**config.mk**
```make
export PLATFORM = ihp-sg13g2
export DESIGN_NAME = puf_seq
export DESIGN_NICKNAME = d
export VERILOG_FILES = /design/src/rtl/puf_pkg.sv /design/src/rtl/chall_lfsr.sv /design/src/rtl/puf_seq.sv
export SDC_FILE = /design/constraint.sdc
export NUM_CORES = 1
export LEC_CHECK = 0
export BUFFER_PORTS_ARGS = -buffer_cell sg13g2_buf_2
export CORE_ASPECT_RATIO = 1.5
export CORE_MARGIN = 20
export CORE_UTILIZATION = 50
export CTS_CLUSTER_DIAMETER = 120
export DETAILED_ROUTE_END_ITERATION = 7
export HOLD_SLACK_MARGIN = 0.05
export PLACE_DENSITY = 0.77
export SLEW_MARGIN = 40
export SYNTH_ARGS = -nofsm -noshare
export SYNTH_HDL_FRONTEND = slang
export SYNTH_SLANG_ARGS = --single-unit
```
**constraint.sdc**
```tcl
create_clock -name clk -period 1.1 [get_ports clk]
set_clock_uncertainty 0.1 [all_clocks]
set_input_delay 0.055 -clock clk [delete_from_list [all_inputs] [get_ports clk]]
set_output_delay 0.055 -clock clk [all_outputs]
set_load 0.03 [all_outputs]
```
**src/rtl/puf_pkg.sv**
```systemverilog
// ============================================================================
// Module : puf_pkg
// Brief  : Shared types, constants and LFSR step function for the PUF sequencer.
// Rev    : 1.0  initial release
// ============================================================================
`default_nettype none

package puf_pkg;

  localparam int CHALL_W = 8;

  localparam logic [CHALL_W-1:0] LFSR_POLY     = 8'hB8;
  localparam logic [CHALL_W-1:0] SEED_ZERO_SUB = 8'h01;

  typedef enum logic [2:0] {
    ST_IDLE  = 3'd0,
    ST_CLEAR = 3'd1,
    ST_ARM   = 3'd2,
    ST_WAIT  = 3'd3,
    ST_DONE  = 3'd4
  } seq_state_t;

  // Galois right-shift step; feedback taps folded in when the LSB falls out.
  function automatic logic [CHALL_W-1:0] lfsr_next(input logic [CHALL_W-1:0] s);
    return (s >> 1) ^ (s[0] ? LFSR_POLY : {CHALL_W{1'b0}});
  endfunction

endpackage

`default_nettype wire

```
**src/rtl/chall_lfsr.sv**
```systemverilog
// ============================================================================
// Module : chall_lfsr
// Brief  : 8-bit Galois LFSR producing the challenge stream; all-zero seed lock-up
//          is avoided by substituting a fixed non-zero seed.
// Rev    : 1.0  initial release
// ============================================================================
`default_nettype none

module chall_lfsr
  import puf_pkg::*;
(
  input  logic               clk,
  input  logic               rst,
  input  logic               load,
  input  logic [CHALL_W-1:0] seed,
  input  logic               step,
  output logic [CHALL_W-1:0] value
);

  logic [CHALL_W-1:0] r_state;

  always_ff @(posedge clk) begin
    if (rst) begin
      r_state <= '0;
    end else if (load) begin
      r_state <= (seed == '0) ? SEED_ZERO_SUB : seed;
    end else if (step) begin
      r_state <= lfsr_next(r_state);
    end
  end

  assign value = r_state;

endmodule

`default_nettype wire

```
**src/rtl/puf_seq.sv**
```systemverilog
// ============================================================================
// Module : puf_seq
// Brief  : Challenge sequencer / response collector driving one puf_bit cell.
// Rev    : 1.0  initial release
// ============================================================================
`default_nettype none

module puf_seq
  import puf_pkg::*;
#(
  parameter int N_BITS      = 8,
  parameter int TIMEOUT_CYC = 1024
) (
  input  logic               clk,
  input  logic               rst,
  input  logic               start,
  input  logic [CHALL_W-1:0] seed,
  input  logic               bit_resp,
  input  logic               bit_finish,
  output logic [CHALL_W-1:0] chall,
  output logic               bit_en,
  output logic               bit_rst,
  output logic [N_BITS-1:0]  resp_word,
  output logic               valid,
  output logic               busy,
  output logic               timeout_err
);

  localparam int IDX_W = (N_BITS > 1) ? $clog2(N_BITS) : 1;
  localparam int CNT_W = $clog2(TIMEOUT_CYC);
  localparam logic [IDX_W-1:0] C_IDX_LAST = IDX_W'(N_BITS - 1);
  localparam logic [CNT_W-1:0] C_CNT_LAST = CNT_W'(TIMEOUT_CYC - 1);

  seq_state_t        r_state, w_state_nxt;
  logic [IDX_W-1:0]  r_idx;
  logic [CNT_W-1:0]  r_cnt;
  logic [CNT_W-1:0]  w_cnt_inc;
  logic [N_BITS-1:0] r_resp;
  logic              r_bit_en, r_bit_rst, r_valid, r_busy, r_tmo;
  logic              w_bit_en_nxt, w_bit_rst_nxt, w_valid_nxt, w_busy_nxt;
  logic              w_accept, w_capture, w_last, w_expire, w_step;

  assign w_cnt_inc = r_cnt + CNT_W'(1);
  assign w_accept  = (r_state == ST_IDLE) && start;
  assign w_last    = (r_idx == C_IDX_LAST);
  assign w_capture = (r_state == ST_WAIT) && bit_finish;
  // A finish in the final counted cycle still wins over the abort.
  assign w_expire  = (r_state == ST_WAIT) && !bit_finish && (w_cnt_inc == C_CNT_LAST);
  assign w_step    = w_capture && !w_last;

  chall_lfsr u_lfsr (
    .clk   (clk),
    .rst   (rst),
    .load  (w_accept),
    .seed  (seed),
    .step  (w_step),
    .value (chall)
  );

  always_ff @(posedge clk) begin
    if (rst) begin
      r_state <= ST_IDLE;
    end else begin
      r_state <= w_state_nxt;
    end
  end

  always_comb begin
    w_state_nxt = r_state;
    unique case (r_state)
      ST_IDLE:  if (start) w_state_nxt = ST_CLEAR;
      ST_CLEAR: w_state_nxt = ST_ARM;
      ST_ARM:   w_state_nxt = ST_WAIT;
      ST_WAIT: begin
        if (bit_finish) begin
          w_state_nxt = w_last ? ST_DONE : ST_CLEAR;
        end else if (w_expire) begin
          w_state_nxt = ST_IDLE;
        end
      end
      ST_DONE:  w_state_nxt = ST_IDLE;
      default:  w_state_nxt = ST_IDLE;
    endcase

    // Outputs are registered, so they are decoded from the state being entered.
    w_bit_en_nxt  = (w_state_nxt == ST_ARM) || (w_state_nxt == ST_WAIT);
    w_bit_rst_nxt = !w_bit_en_nxt;
    w_valid_nxt   = (w_state_nxt == ST_DONE);
    w_busy_nxt    = (w_state_nxt != ST_IDLE);
  end

  always_ff @(posedge clk) begin
    if (rst) begin
      r_bit_en  <= 1'b0;
      r_bit_rst <= 1'b1;
      r_valid   <= 1'b0;
      r_busy    <= 1'b0;
      r_tmo     <= 1'b0;
      r_idx     <= '0;
      r_cnt     <= '0;
      r_resp    <= '0;
    end else begin
      r_bit_en  <= w_bit_en_nxt;
      r_bit_rst <= w_bit_rst_nxt;
      r_valid   <= w_valid_nxt;
      r_busy    <= w_busy_nxt;

      if (w_accept) begin
        r_idx  <= '0;
        r_resp <= '0;
        r_tmo  <= 1'b0;
      end else if (w_capture) begin
        for (int i = 0; i < N_BITS; i++) begin
          if (r_idx == IDX_W'(i)) r_resp[i] <= bit_resp;
        end
        if (!w_last) r_idx <= r_idx + IDX_W'(1);
      end else if (w_expire) begin
        r_tmo <= 1'b1;
      end

      if (r_state == ST_ARM) begin
        r_cnt <= '0;
      end else if (r_state == ST_WAIT) begin
        r_cnt <= w_cnt_inc;
      end
    end
  end

  assign bit_en      = r_bit_en;
  assign bit_rst     = r_bit_rst;
  assign valid       = r_valid;
  assign busy        = r_busy;
  assign timeout_err = r_tmo;
  assign resp_word   = r_resp;

endmodule

`default_nettype wire

```
# Word-level counts from Yosys, hierarchy flattened
# Index checks and enable logic that the tools add are counted.
# classes
bitwise_logic,3
n_reduce_logical,26
addsub,2
eq_ne,14
mux,9
# op_table
operator,n
$mux 8,4
$reduce_and 2->1,10
$eq 3x2->1 const B,6
$eq 3x3->1 const B,5
$mux 3,4
$pmux 3 s4,1
$add 10x1->10 const B,1
$eq 10x10->1 const B,1
$logic_not 8->1,1
$xor 7x8->8,1
$eq 3x1->1 const B,2
$logic_not 3->1,2
$logic_and 1x1->1,5
$reduce_or 2->1,2
$add 3x1->3 const B,1
$logic_not 1->1,3
$reduce_bool 3->1,1
$not 1->1,2
$reduce_bool 2->1,1
$logic_or 1x1->1,1
# totals
regBits,37
out_inout_bits,21

# Depth between registers and ports, before layout
# Gate-level depths: netlist (run 1).
# depth
word_depth,9
depth_mapped,6
depth_no_buf,4

# By module
# A second synthesis (run 1) with hierarchy kept.
# hier_totals
cells_unflattened,199
area_unflattened_um2,3327.6
# modules_own_cells
mod,seq_area_each_um2,cells_each,area_each_um2,n_inst
puf_seq,1322.7,149,2462.1,1
chall_lfsr,391.9,50,865.5,1

# Worst setup path after synthesis (run 1)
# No wires, ideal clock.
# synth_timing
kind,reg-to-reg
startpoint,"register, netlist name bit_en"
endpoint,register u_lfsr.r_state[0] (netlist: u_lfsr.value[0])
t_required_ns,0.865
setup_ns,0.135
path_buffers,1
stages_incl_launch_ff,6
t_arrival_ns,0.970
path_slack_ns,-0.105
path_cell_list,dfrbpq_1 > nand3b_1 > buf_4 > nor3_2 > nor3_2 > nor4_2
# synth_rtl
element,line_no,rtl
end signal: assignment,chall_lfsr.sv:26,r_state <= (seed == '0) ? SEED_ZERO_SUB : seed;
end signal: assignment,chall_lfsr.sv:28,r_state <= lfsr_next(r_state);
end: declaration,chall_lfsr.sv:20,logic [CHALL_W-1:0] r_state;

==> out/metrics.yaml, run 1 <==
logic_synthesis:
  yosysSeqAreaShare_pct: 51.19
  syn-instance-count: 200
  synthSimpleGateAreaFrac_pct: 33.80
  synth_mux_area_share_pct: 0.5417
  syn-cell-area_um2: 3349
  synth_ff_type: "dfrbpq_1"
  synth.distinct_cells: 27
  synth_comb_area_leader: "simple AND/OR/NAND/NOR gates"
  ys_warn_count: 1
  synth.avg_cell_area_um2: 16.75
  synth_compound_area_share_pct: 5.959
  ys_seq_elements: 35
  yosys.area_share.xor_xnor_pct: 5.200
floorplan:
  tap_cells: 0
  dieArea_um2: 14980
  fp.dieW_um: 106.8
  placementRows: 25
  die_y_um: 140.2
  start_util_pct: 53.51
  coreArea_um2: 6260
  pin_count: 34
timing:
  post-route-min-period_ps: 1131
  post-route-period-util_pct: 102.8
  rsz0062_at_grt: "true"
  maxSlewViolCount: 0
  max_slew_margin_pct: 92.05
  setup_viol: 7
  setup_tns_ps: -86.97
  finalWorstSetupSlack_ps: -30.92
  drv_fanout: 0
  tightest_slew_ps: 199.3
  fmax_mhz: 884.2
  final_hold_viol_count: 0
clock_tree:
  cts_sinks: 35
  cts_tree: "built"
  clockBufferDepth: 2
  cts_buffers: 9
  cts-root-buf: "buf_4"
  clkTransAtPathRegs_ps: 40
  insertion_delay_ps: 220
  htreeDepth: 3
placed_design:
  portBuffers: 33
  gp_congestion: 0.5027
  dp_hpwl_mm: 4.921
  preCtsSetupSlack_ps: -37.35
critical_path:
  crit_arrival_ps: 1130
  crit_family: "simple AND/OR/NAND/NOR gates"
  critPathKind: "register to register"
  cp-start-kind: "register"
  crit_top_cell: "nand3b_1"
  slowest_delay_ps: 200
  cp_cell_sequence: "nand3b_1 > buf_4 > buf_8 > nor4_2 > nand3b_1 > a21oi_1"
  cp_slowest_cell: "nor4_2"
  cp.required_ps: 1100
  worst-path-max-fanout: 8
  end_kind: "register"
  critical_path_buf_inv_count: 2
global_routing:
  overflow: 0
  antenna_found_initial: 0
  grt_max_degree: 9
  gr-usage-all-layers_pct: 6.594
  grt_pass1_wl_mm: 10.74
  grt_pass1_vias: 1763
worst_hold_path:
  holdCritPathClass: "input pin to register"
detailed_routing:
  drt-total-wl_mm: 7.049
  dr.first_iter.drc_count: 154
  viasPerCell: 5.500
  first_pass_iters: 4
  drc_errors: 0
  wl_per_cell_um: 21.10
  ant_nets: 0
  via_count: 1837
finish:
  syn2layout_area_growth_pct: 45.02
  drive_gt1_share_pct: 27.25
  diodes: 0
  final_nets: 342
run_status:
  status: "complete, but fails checks"
  violations: "negative setup slack"
pwr:
  p_leak_nw: 124.1
  peakVddDrop_mv: 7.222
  power_density_nw_per_um2: 613.1
run:
  maxCapViolCount: 0
-- power breakdown --
group | switching, mW | internal (mW) | total [mW]
logic | 0.267 | 0.217 | 0.484
clock network | 0.319 | 0.334 | 0.652
registers | 0.0370 | 1.80 | 1.84
total | 0.623 | 2.36 | 2.98
-- cells in the final DEF, fill, tap and decap left out, types with 2 or more instances in the layout --
cell,n
o21ai_1,14
inv_1,12
buf_1,28
nor3_2,6
nor2_1,14
dfrbpq_2,3
dfrbpq_1,32
dlygate4sd3_1,14
buf_8,8
or4_1,3
nand3_1,18
nand2_1,16
xnor2_1,7
nand3b_1,2
nor4_2,12
a21oi_1,5
buf_2,41
a21oi_2,3
nor3_1,13
nor2_2,3
buf_4,11
nor2b_2,2
or3_1,4
xor2_1,5
nand4_1,7
tiehi,35
nand2b_1,6
and2_1,4
-- per-layer routing --
| layer | up-vias | global-route usage, % | routed length (um) |
|---|---|---|---|
| Metal5 | - | 0 | 0 |
| Metal4 | 0 | 0 | 326 |
| Metal3 | 51 | 8.791 | 2600 |
| Metal2 | 821 | 18.68 | 4121 |
| Metal1 | 965 | - | - |
-- logic make-up after synthesis --
group,Yosys count
AOI/OAI and AO/OA,22
muxes,1
other,1
and+or+nand+nor,115
xor gates and xnor gates,12
buffers and inverters,14
DFF,35
-- tightest hold or removal path, stage by stage --
cell and delay, ps:
buf_2 60, inv_1 100, nand3_1 70, nand3_1 70, nand2_1 40
-- cells in the mapped netlist, drive strengths merged (3+ instances only) --
cell type	number	area, um^2
o21ai	14	127.0
or4	3	43.55
nand2b	6	54.43
xor2	5	72.58
and2	5	45.36
xnor2	7	101.6
dfrbpq	35	1715
inv	7	38.10
nand4	7	76.20
a21oi	8	72.58
nor4	13	196.0
nor3	19	186.9
nand2	17	123.4
nor2	17	127.0
or3	4	50.80
buf	7	65.32
nand3	18	163.3
-- stage by stage --
stage / cells / utilization, % / cell area (um^2) / hold WS [ps] / power [mW]
finish: 334 / 77.59 / 4857 / 144.7 / 2.978
global route: 334 / 77.59 / 4857 / 161.0 / 3.088
CTS: 328 / 74.43 / 4659 / 125.2 / 2.932
detailed placement: 298 / 67.22 / 4208 / 148.8 / 2.258
global placement: 298 / 67.22 / 4208 / 146.3 / 2.252
floorplan: 234 / - / 3609 / 10.83 / 2.090
-- sequential cells by signal (all words and copies together), names as in the netlist --
signal        cells
timeout_err       1
resp_word         8
r_cnt            10
valid             1
bit_rst           1
busy              1
u_lfsr.value      8
bit_en            1
r_state           1
r_idx             3
-- repair_timing --
| item | 4_1_cts | 5_1_grt |
|---|---|---|
| hold buffers | 14 | 0 |
| hold endpoints to repair | 20 | 0 |
| gates resized for setup | 6 | 27 |
| endpoints found under the setup margin | 11 | 28 |
| pin swaps | 1 | 24 |
| setup buffers | 0 | 6 |
-- cell type report --
class / instances / area [um^2]
clock inverters: 5 / 27.22
flip-flops and latches: 35 / 1720
inverters: 7 / 38.10
multi-input cells: 150 / 1666
repair buffers: 91 / 1007
fillers: 249 / 1403
tie cells: 35 / 254.0
clock buffers: 11 / 145.2
-- path summary, 6_finish.rpt --
path                 from           end  slack [ps]  cells after the start
max reg2reg         valid      r_cnt[8]         -30                      6
max                 valid      r_cnt[8]         -30                      6
min            bit_finish          busy         140                      5
min reg2reg  resp_word[0]  resp_word[0]         190                      2
(Power assumes the default switching activity.)
==> run 2, diff against run 1 <==
--- a/config.mk
+++ b/config.mk
@@ -8,11 +8,12 @@
 export BUFFER_PORTS_ARGS = -buffer_cell sg13g2_buf_2
 export CORE_ASPECT_RATIO = 1.5
 export CORE_MARGIN = 20
-export CORE_UTILIZATION = 50
+export CORE_UTILIZATION = 52
+export CTS_BUF_LIST = sg13g2_buf_8
 export CTS_CLUSTER_DIAMETER = 120
 export DETAILED_ROUTE_END_ITERATION = 7
 export HOLD_SLACK_MARGIN = 0.05
-export PLACE_DENSITY = 0.77
+export PLACE_DENSITY = 0.79
 export SLEW_MARGIN = 40
 export SYNTH_ARGS = -nofsm -noshare
 export SYNTH_HDL_FRONTEND = slang
==> run 2 against run 1 <==
  * The run still ends with negative setup slack unresolved
  * Critical endpoint is now u_lfsr.value[6]
  * Sequential share of layout area is 0.57 points lower
  * Non-clock buffer count rose by 1
  * Clock power is 52% higher
  * Largest power group unchanged
==> out/metrics.yaml, run 2 (synthesized netlist as in run 1, its figures left out) <==
clock_tree:
  cts_tree: "built"
  clockBufferDepth: 2  # unchanged
  insertion_delay_ps: 170  # -50 ps
  cts_buffers: 9  # unchanged
  cts-root-buf: "buf_8"
  clkTransAtPathRegs_ps: 30  # about the same
  cts_sinks: 35  # unchanged
  htreeDepth: 3  # unchanged
critical_path:
  critPathKind: "register to register"
  r2r_setup_slack_ps: -60  # -30 ps
  crit_family: "simple AND/OR/NAND/NOR gates"
  r2r_start: "valid"
  worst-path-max-fanout: 8  # unchanged
  reg2reg_to: "u_lfsr.value[6]"
  cp_slowest_cell: "or3_1"
  cp_cell_sequence: "nand3b_1 > buf_8 > or3_1 > buf_8 > nor3_2 > nor3_2"
  rr_worst_depth: 6  # unchanged
  path_depth: 6  # unchanged
  cp.required_ps: 1050  # -50 ps
  slowest_delay_ps: 220  # +20 ps
  cp-start-kind: "register"
  end_kind: "register"
  critical_path_buf_inv_count: 2  # unchanged
  crit_arrival_ps: 1110  # -20 ps
finish:
  layout_commonest_cell: "buf_2"
  diodes: 0  # unchanged
  largest_register_ffs: 10  # unchanged
  fin_area_um2: 4937  # +1.6%
  top_register: "r_cnt"
  drive_gt1_share_pct: 28.66  # +1.4 points
  final_nets: 343  # +0.29%
  final-instance-count-excl-fill: 335  # +0.30%
  syn2layout_area_growth_pct: 47.40
  layout_common_cells: "buf_2, tiehi, dfrbpq_1"
  fillerInstances: 236  # -5.2%
placed_design:
  gp_congestion: 0.5004  # -0.46%
  preCtsSetupSlack_ps: -21.47  # +15.88 ps
  dp_cells: 302  # +1.3%
  portBuffers: 33  # unchanged
  dp_hpwl_mm: 4.941  # +0.42%
  dpl_cell_area_um2: 4251  # +1.0%
global_routing:
  overflow: 0  # unchanged
  antenna_found_initial: 0  # unchanged
  grtUsagemetal3_pct: 8.401  # -0.39 points
  grt_pass1_wl_mm: 10.89  # +1.4%
  gr-usage-all-layers_pct: 6.926  # +0.33 points
  grt_use_metal2_pct: 20.67  # +2.0 points
  metal4_usage_pct: 0.09843  # +0.098 points
  grt_max_degree: 9  # unchanged
  grt_busiest_layer: "Metal2"
  grt_pass1_vias: 1758  # -0.28%
timing:
  rsz0062_at_grt: "true"
  finalWorstSetupSlack_ps: -58.30  # -27.38 ps
  post-route-period-util_pct: 105.3  # +2.5 points
  final_hold_viol_count: 0  # unchanged
  setup_viol: 16  # +9
  max_slew_margin_pct: 91.43  # -0.62 points
  drv_fanout: 0  # unchanged
  maxSlewViolCount: 0  # unchanged
  post-route-min-period_ps: 1158  # +27.38 ps
  tightest_slew_ps: 214.8  # +15.54 ps
  fmax_mhz: 863.3  # -2.4%
pwr:
  power_mw: 3.329  # +12%
  switchingPower_mw: 0.6817  # +9.5%
  pwr-share-clk_pct: 29.7  # +7.8 points
  seqPwrFrac_pct: 55.5  # -6.3 points
  comb_power_share_pct: 14.8  # -1.5 points
  intPower_mw: 2.647  # +12%
  power_density_nw_per_um2: 674.2  # +10%
  peakVddDrop_mv: 6.208  # -14%
  p_leak_nw: 115.5  # -6.9%
  sw_frac_of_total_pct: 20.48  # -0.43 points
floorplan:
  fp.dieW_um: 105.5  # -1.2%
  pin_count: 34  # unchanged
  start_util_pct: 54.29  # +0.79 points
  tap_cells: 0  # unchanged
  die_y_um: 138.3  # -1.4%
  placementRows: 25  # unchanged
  dieArea_um2: 14590  # -2.6%
  coreArea_um2: 6169  # -1.4%
detailed_routing:
  drt-total-wl_mm: 7.615  # +8.0%
  via_count: 1934  # +5.3%
  dr.first_iter.drc_count: 148  # -3.9%
  viasPerCell: 5.773  # +5.0%
  ant_nets: 0  # unchanged
  wl_per_cell_um: 22.73  # +7.7%
  first_pass_iters: 4  # unchanged
  drc_errors: 0  # unchanged
worst_hold_path:
  hold_end: "r_state[0]"
  holdCritPathClass: "input pin to register"
  whs_path_depth: 3  # -2
  min_from: "bit_finish"
run:
  maxCapViolCount: 0  # unchanged
run_status:
  status: "complete, but fails checks"
  violations: "negative setup slack"
run 2: changes by cell type in the layout (fill, tap and decap cells not counted), moves of 2 or more:
cell | before | now
nor3_2 | 6 | 8
inv_1 | 12 | 14
nor3_1 | 13 | 11
buf_4 | 11 | 4
dlygate4sd3_1 | 14 | 11
buf_8 | 8 | 17
run 2: tightest hold or removal path: stages:
cell     delay, ps
buf_2           80
or4_1          140
o21ai_1         50
run 2: timing repair:
action | in CTS | in global routing
setup buffers | 0 | 7
endpoints found under the hold margin | 18 | 0
pin swaps | 1 | 23
gates resized for setup | 3 | 32
cloned | 0 | 0
hold buffers | 11 | 0
setup endpoints to repair | 4 | 32
run 2: worst max-delay path by stage:
stage               start         endpoint  slack, ps
2_1_floorplan      bit_en  u_lfsr.value[0]         -7
3_3_place_gp   r_state[0]         r_cnt[5]         20
3_5_place_dp        valid  u_lfsr.value[4]        -20
4_1_cts             valid  u_lfsr.value[6]         -3
5_1_grt        r_state[0]         r_cnt[7]       -110
6_report            valid  u_lfsr.value[6]        -60
run 2: per-layer routing:
metal	up-vias	wire (um)
Metal5	-	0
Metal4	0	637
Metal3	109	2553
Metal2	853	4424
Metal1	972	-
run 2: power groups by stage:
stage | Clock (mW) | Sequential [mW] | Combinational, mW
2_1_floorplan | 0 | 1.91 | 0.177
3_3_place_gp | 0 | 1.86 | 0.404
5_1_grt | 1.07 | 1.85 | 0.525
6_report | 0.989 | 1.85 | 0.491
3_5_place_dp | 0 | 1.86 | 0.410
4_1_cts | 1.00 | 1.84 | 0.438
run 2: final cells by class:
type	count	area (um^2)	area share, %
clock buffers	9	212.3	4.300
clock inverters	7	38.10	0.7718
inverters	7	38.10	0.7718
multi-input cells	150	1671	33.85
flip-flops and latches	35	1720	34.84
tie cells	35	254.0	5.145
repair buffers	92	1003	20.32
run 2: metrics by stage:
step                      util, %  TNS, ps  hold WS, ps
after floorplan                 -   -10.55        10.83
after global placement      68.91        0        142.4
after detailed placement    68.91   -39.35        144.3
after CTS                   76.29   -3.360        77.33
after global routing        80.03    -1689        101.2
final                       80.03   -389.7        95.76
==> run 3, diff against run 2 <==
--- a/config.mk
+++ b/config.mk
@@ -5,7 +5,7 @@
 export SDC_FILE = /design/constraint.sdc
 export NUM_CORES = 1
 export LEC_CHECK = 0
-export BUFFER_PORTS_ARGS = -buffer_cell sg13g2_buf_2
+export BUFFER_PORTS_ARGS = -buffer_cell sg13g2_buf_4
 export CORE_ASPECT_RATIO = 1.5
 export CORE_MARGIN = 20
 export CORE_UTILIZATION = 52
==> run 3 against run 2 <==
  * The flow still finishes with violations (negative setup slack)
  * Hold slack got worse by 8.0 ps
  * Sequential power barely moved
  * Cell area rose by 2.7%
  * Routed wire length fell by 3.0%
  * Die area did not move
  * Power barely moved
  * Non-clock buffer count rose by 4
  * Worst setup slack improved by 4.9 ps
  * Largest power group unchanged
  * Highest routed layer unchanged
==> out/metrics.yaml, run 3 (synthesized netlist as in run 1, its figures left out) <==
timing:
  setup_viol: 7  # -9
  fmax_mhz: 867.0  # +0.42%
  rsz0062_at_grt: "true"
  post-route-min-period_ps: 1153  # -4.884 ps
  hold_slack_ps: 87.71  # -8.048 ps
  final_hold_viol_count: 0  # unchanged
  drv_fanout: 0  # unchanged
  maxSlewViolCount: 0  # unchanged
  max_slew_margin_pct: 89.52  # -1.9 points
  setup_tns_ps: -204.4  # +185.4 ps
  post-route-period-util_pct: 104.9  # -0.44 points
  finalWorstSetupSlack_ps: -53.42  # +4.884 ps
  tightest_slew_ps: 262.7  # +47.86 ps
critical_path:
  cp-start-kind: "register"
  end_kind: "register"
  cp_slowest_cell: "or3_1"
  cp_cell_sequence: "nand3b_1 > buf_4 > or3_1 > buf_1 > and2_1 > o21ai_1"
  slowest_delay_ps: 200  # -20 ps
  worst-path-max-fanout: 8  # unchanged
  critPathKind: "register to register"
  crit_arrival_ps: 1080  # -30 ps
  cp.required_ps: 1020  # -30 ps
floorplan:
  start_util_pct: 54.29  # unchanged
  tap_cells: 0  # unchanged
  coreArea_um2: 6169  # unchanged
  die_y_um: 138.3  # unchanged
  pin_count: 34  # unchanged
  fp.dieW_um: 105.5  # unchanged
  placementRows: 25  # unchanged
  dieArea_um2: 14590  # unchanged
run:
  maxCapViolCount: 0  # unchanged
pwr:
  sw_frac_of_total_pct: 20.18  # -0.29 points
  comb_power_share_pct: 14.7  # about the same
  p_leak_nw: 111.5  # -3.5%
  switchingPower_mw: 0.6715  # -1.5%
  peakVddDrop_mv: 7.721  # +24%
  power_density_nw_per_um2: 656.0  # -2.7%
  intPower_mw: 2.655  # +0.32%
  pwr-share-clk_pct: 29.5  # -0.2 points
  seqPwrFrac_pct: 55.8  # +0.3 points
  power_mw: 3.327  # about the same
detailed_routing:
  first_pass_iters: 4  # unchanged
  viasPerCell: 5.752  # -0.36%
  dr.first_iter.drc_count: 146  # -1.4%
  drc_errors: 0  # unchanged
  drt-total-wl_mm: 7.387  # -3.0%
  ant_nets: 0  # unchanged
  via_count: 1950  # +0.83%
  wl_per_cell_um: 21.79  # -4.1%
clock_tree:
  cts-root-buf: "buf_8"
  cts_sinks: 35  # unchanged
  insertion_delay_ps: 170  # about the same
  cts_tree: "built"
  cts_buffers: 9  # unchanged
  clkTransAtPathRegs_ps: 30  # about the same
  htreeDepth: 3  # unchanged
  clockBufferDepth: 2  # unchanged
finish:
  layout_common_cells: "buf_4, buf_1, tiehi"
  diodes: 0  # unchanged
  final_nets: 347  # +1.2%
  top_register: "r_cnt"
  largest_register_ffs: 10  # unchanged
  final-instance-count-excl-fill: 339  # +1.2%
  drive_gt1_share_pct: 26.25  # -2.4 points
  utilization_pct: 82.21  # +2.2 points
  fin_area_um2: 5071  # +2.7%
  syn2layout_area_growth_pct: 51.41
  fillerInstances: 216  # -8.5%
placed_design:
  dp_hpwl_mm: 4.891  # -1.0%
  portBuffers: 33  # unchanged
  dpl_cell_area_um2: 4389  # +3.2%
  gp_congestion: 0.5022  # +0.36%
  dp_cells: 302  # unchanged
  preCtsSetupSlack_ps: -18.23  # +3.236 ps
global_routing:
  grt_max_degree: 9  # unchanged
  gr-usage-all-layers_pct: 7.070  # +0.14 points
  grt_pass1_vias: 1812  # +3.1%
  antenna_found_initial: 0  # unchanged
  overflow: 0  # unchanged
  grt_pass1_wl_mm: 11.07  # +1.7%
run_status:
  status: "complete, but fails checks"
  violations: "negative setup slack"
worst_hold_path:
  holdCritPathClass: "input pin to register"
run 3: what timing repair did:
action / 4_1_cts / 5_1_grt
hold endpoints to repair: 19 / 0
endpoints found under the setup margin: 8 / 26
gates resized for setup: 4 / 24
hold buffers: 11 / 0
setup buffers: 6 / 8
pin swaps: 6 / 11
run 3: power groups by stage:
stage | clock network (mW) | logic (mW) | registers (mW)
4_1_cts | 0.998 | 0.449 | 1.85
2_1_floorplan | 0 | 0.177 | 1.91
5_1_grt | 1.06 | 0.524 | 1.86
3_3_place_gp | 0 | 0.416 | 1.86
3_5_place_dp | 0 | 0.419 | 1.86
6_report | 0.982 | 0.489 | 1.86
run 3: per-layer routing:
metal	GRT usage, %	share of wire [%]	wire (um)	vias up
Metal5	0	0	0	-
Metal4	0	7.9	586	0
Metal3	8.477	35	2586	99
Metal2	21.33	57	4214	870
Metal1	-	-	-	981
run 3: cell type report:
class                   instances  area, um^2  share of cell area (%)
inverters                       7       38.10                  0.7513
clock buffers                   9       212.3                   4.186
repair buffers                 96        1139                   22.47
tie cells                      35       254.0                   5.009
clock inverters                 7       38.10                  0.7513
multi-input cells             150        1666                   32.84
flip-flops and latches         35        1724                   33.99
run 3: final timing paths:
kind,cells past startpoint,startpoint,to,slack (ps)
setup / recovery,6,valid,r_state[0],-50
hold / removal,3,bit_finish,busy,90
setup reg to reg,6,valid,r_state[0],-50
hold reg to reg,2,timeout_err,timeout_err,190
run 3: worst max-delay path: cells and delay by family, from the launching register on:
kind | cells | cell delay [ps]
AND/OR/NAND/NOR | 3 | 390
AO/OA/AOI/OAI | 1 | 120
flip-flops | 1 | 190
buffers and inverters | 2 | 210
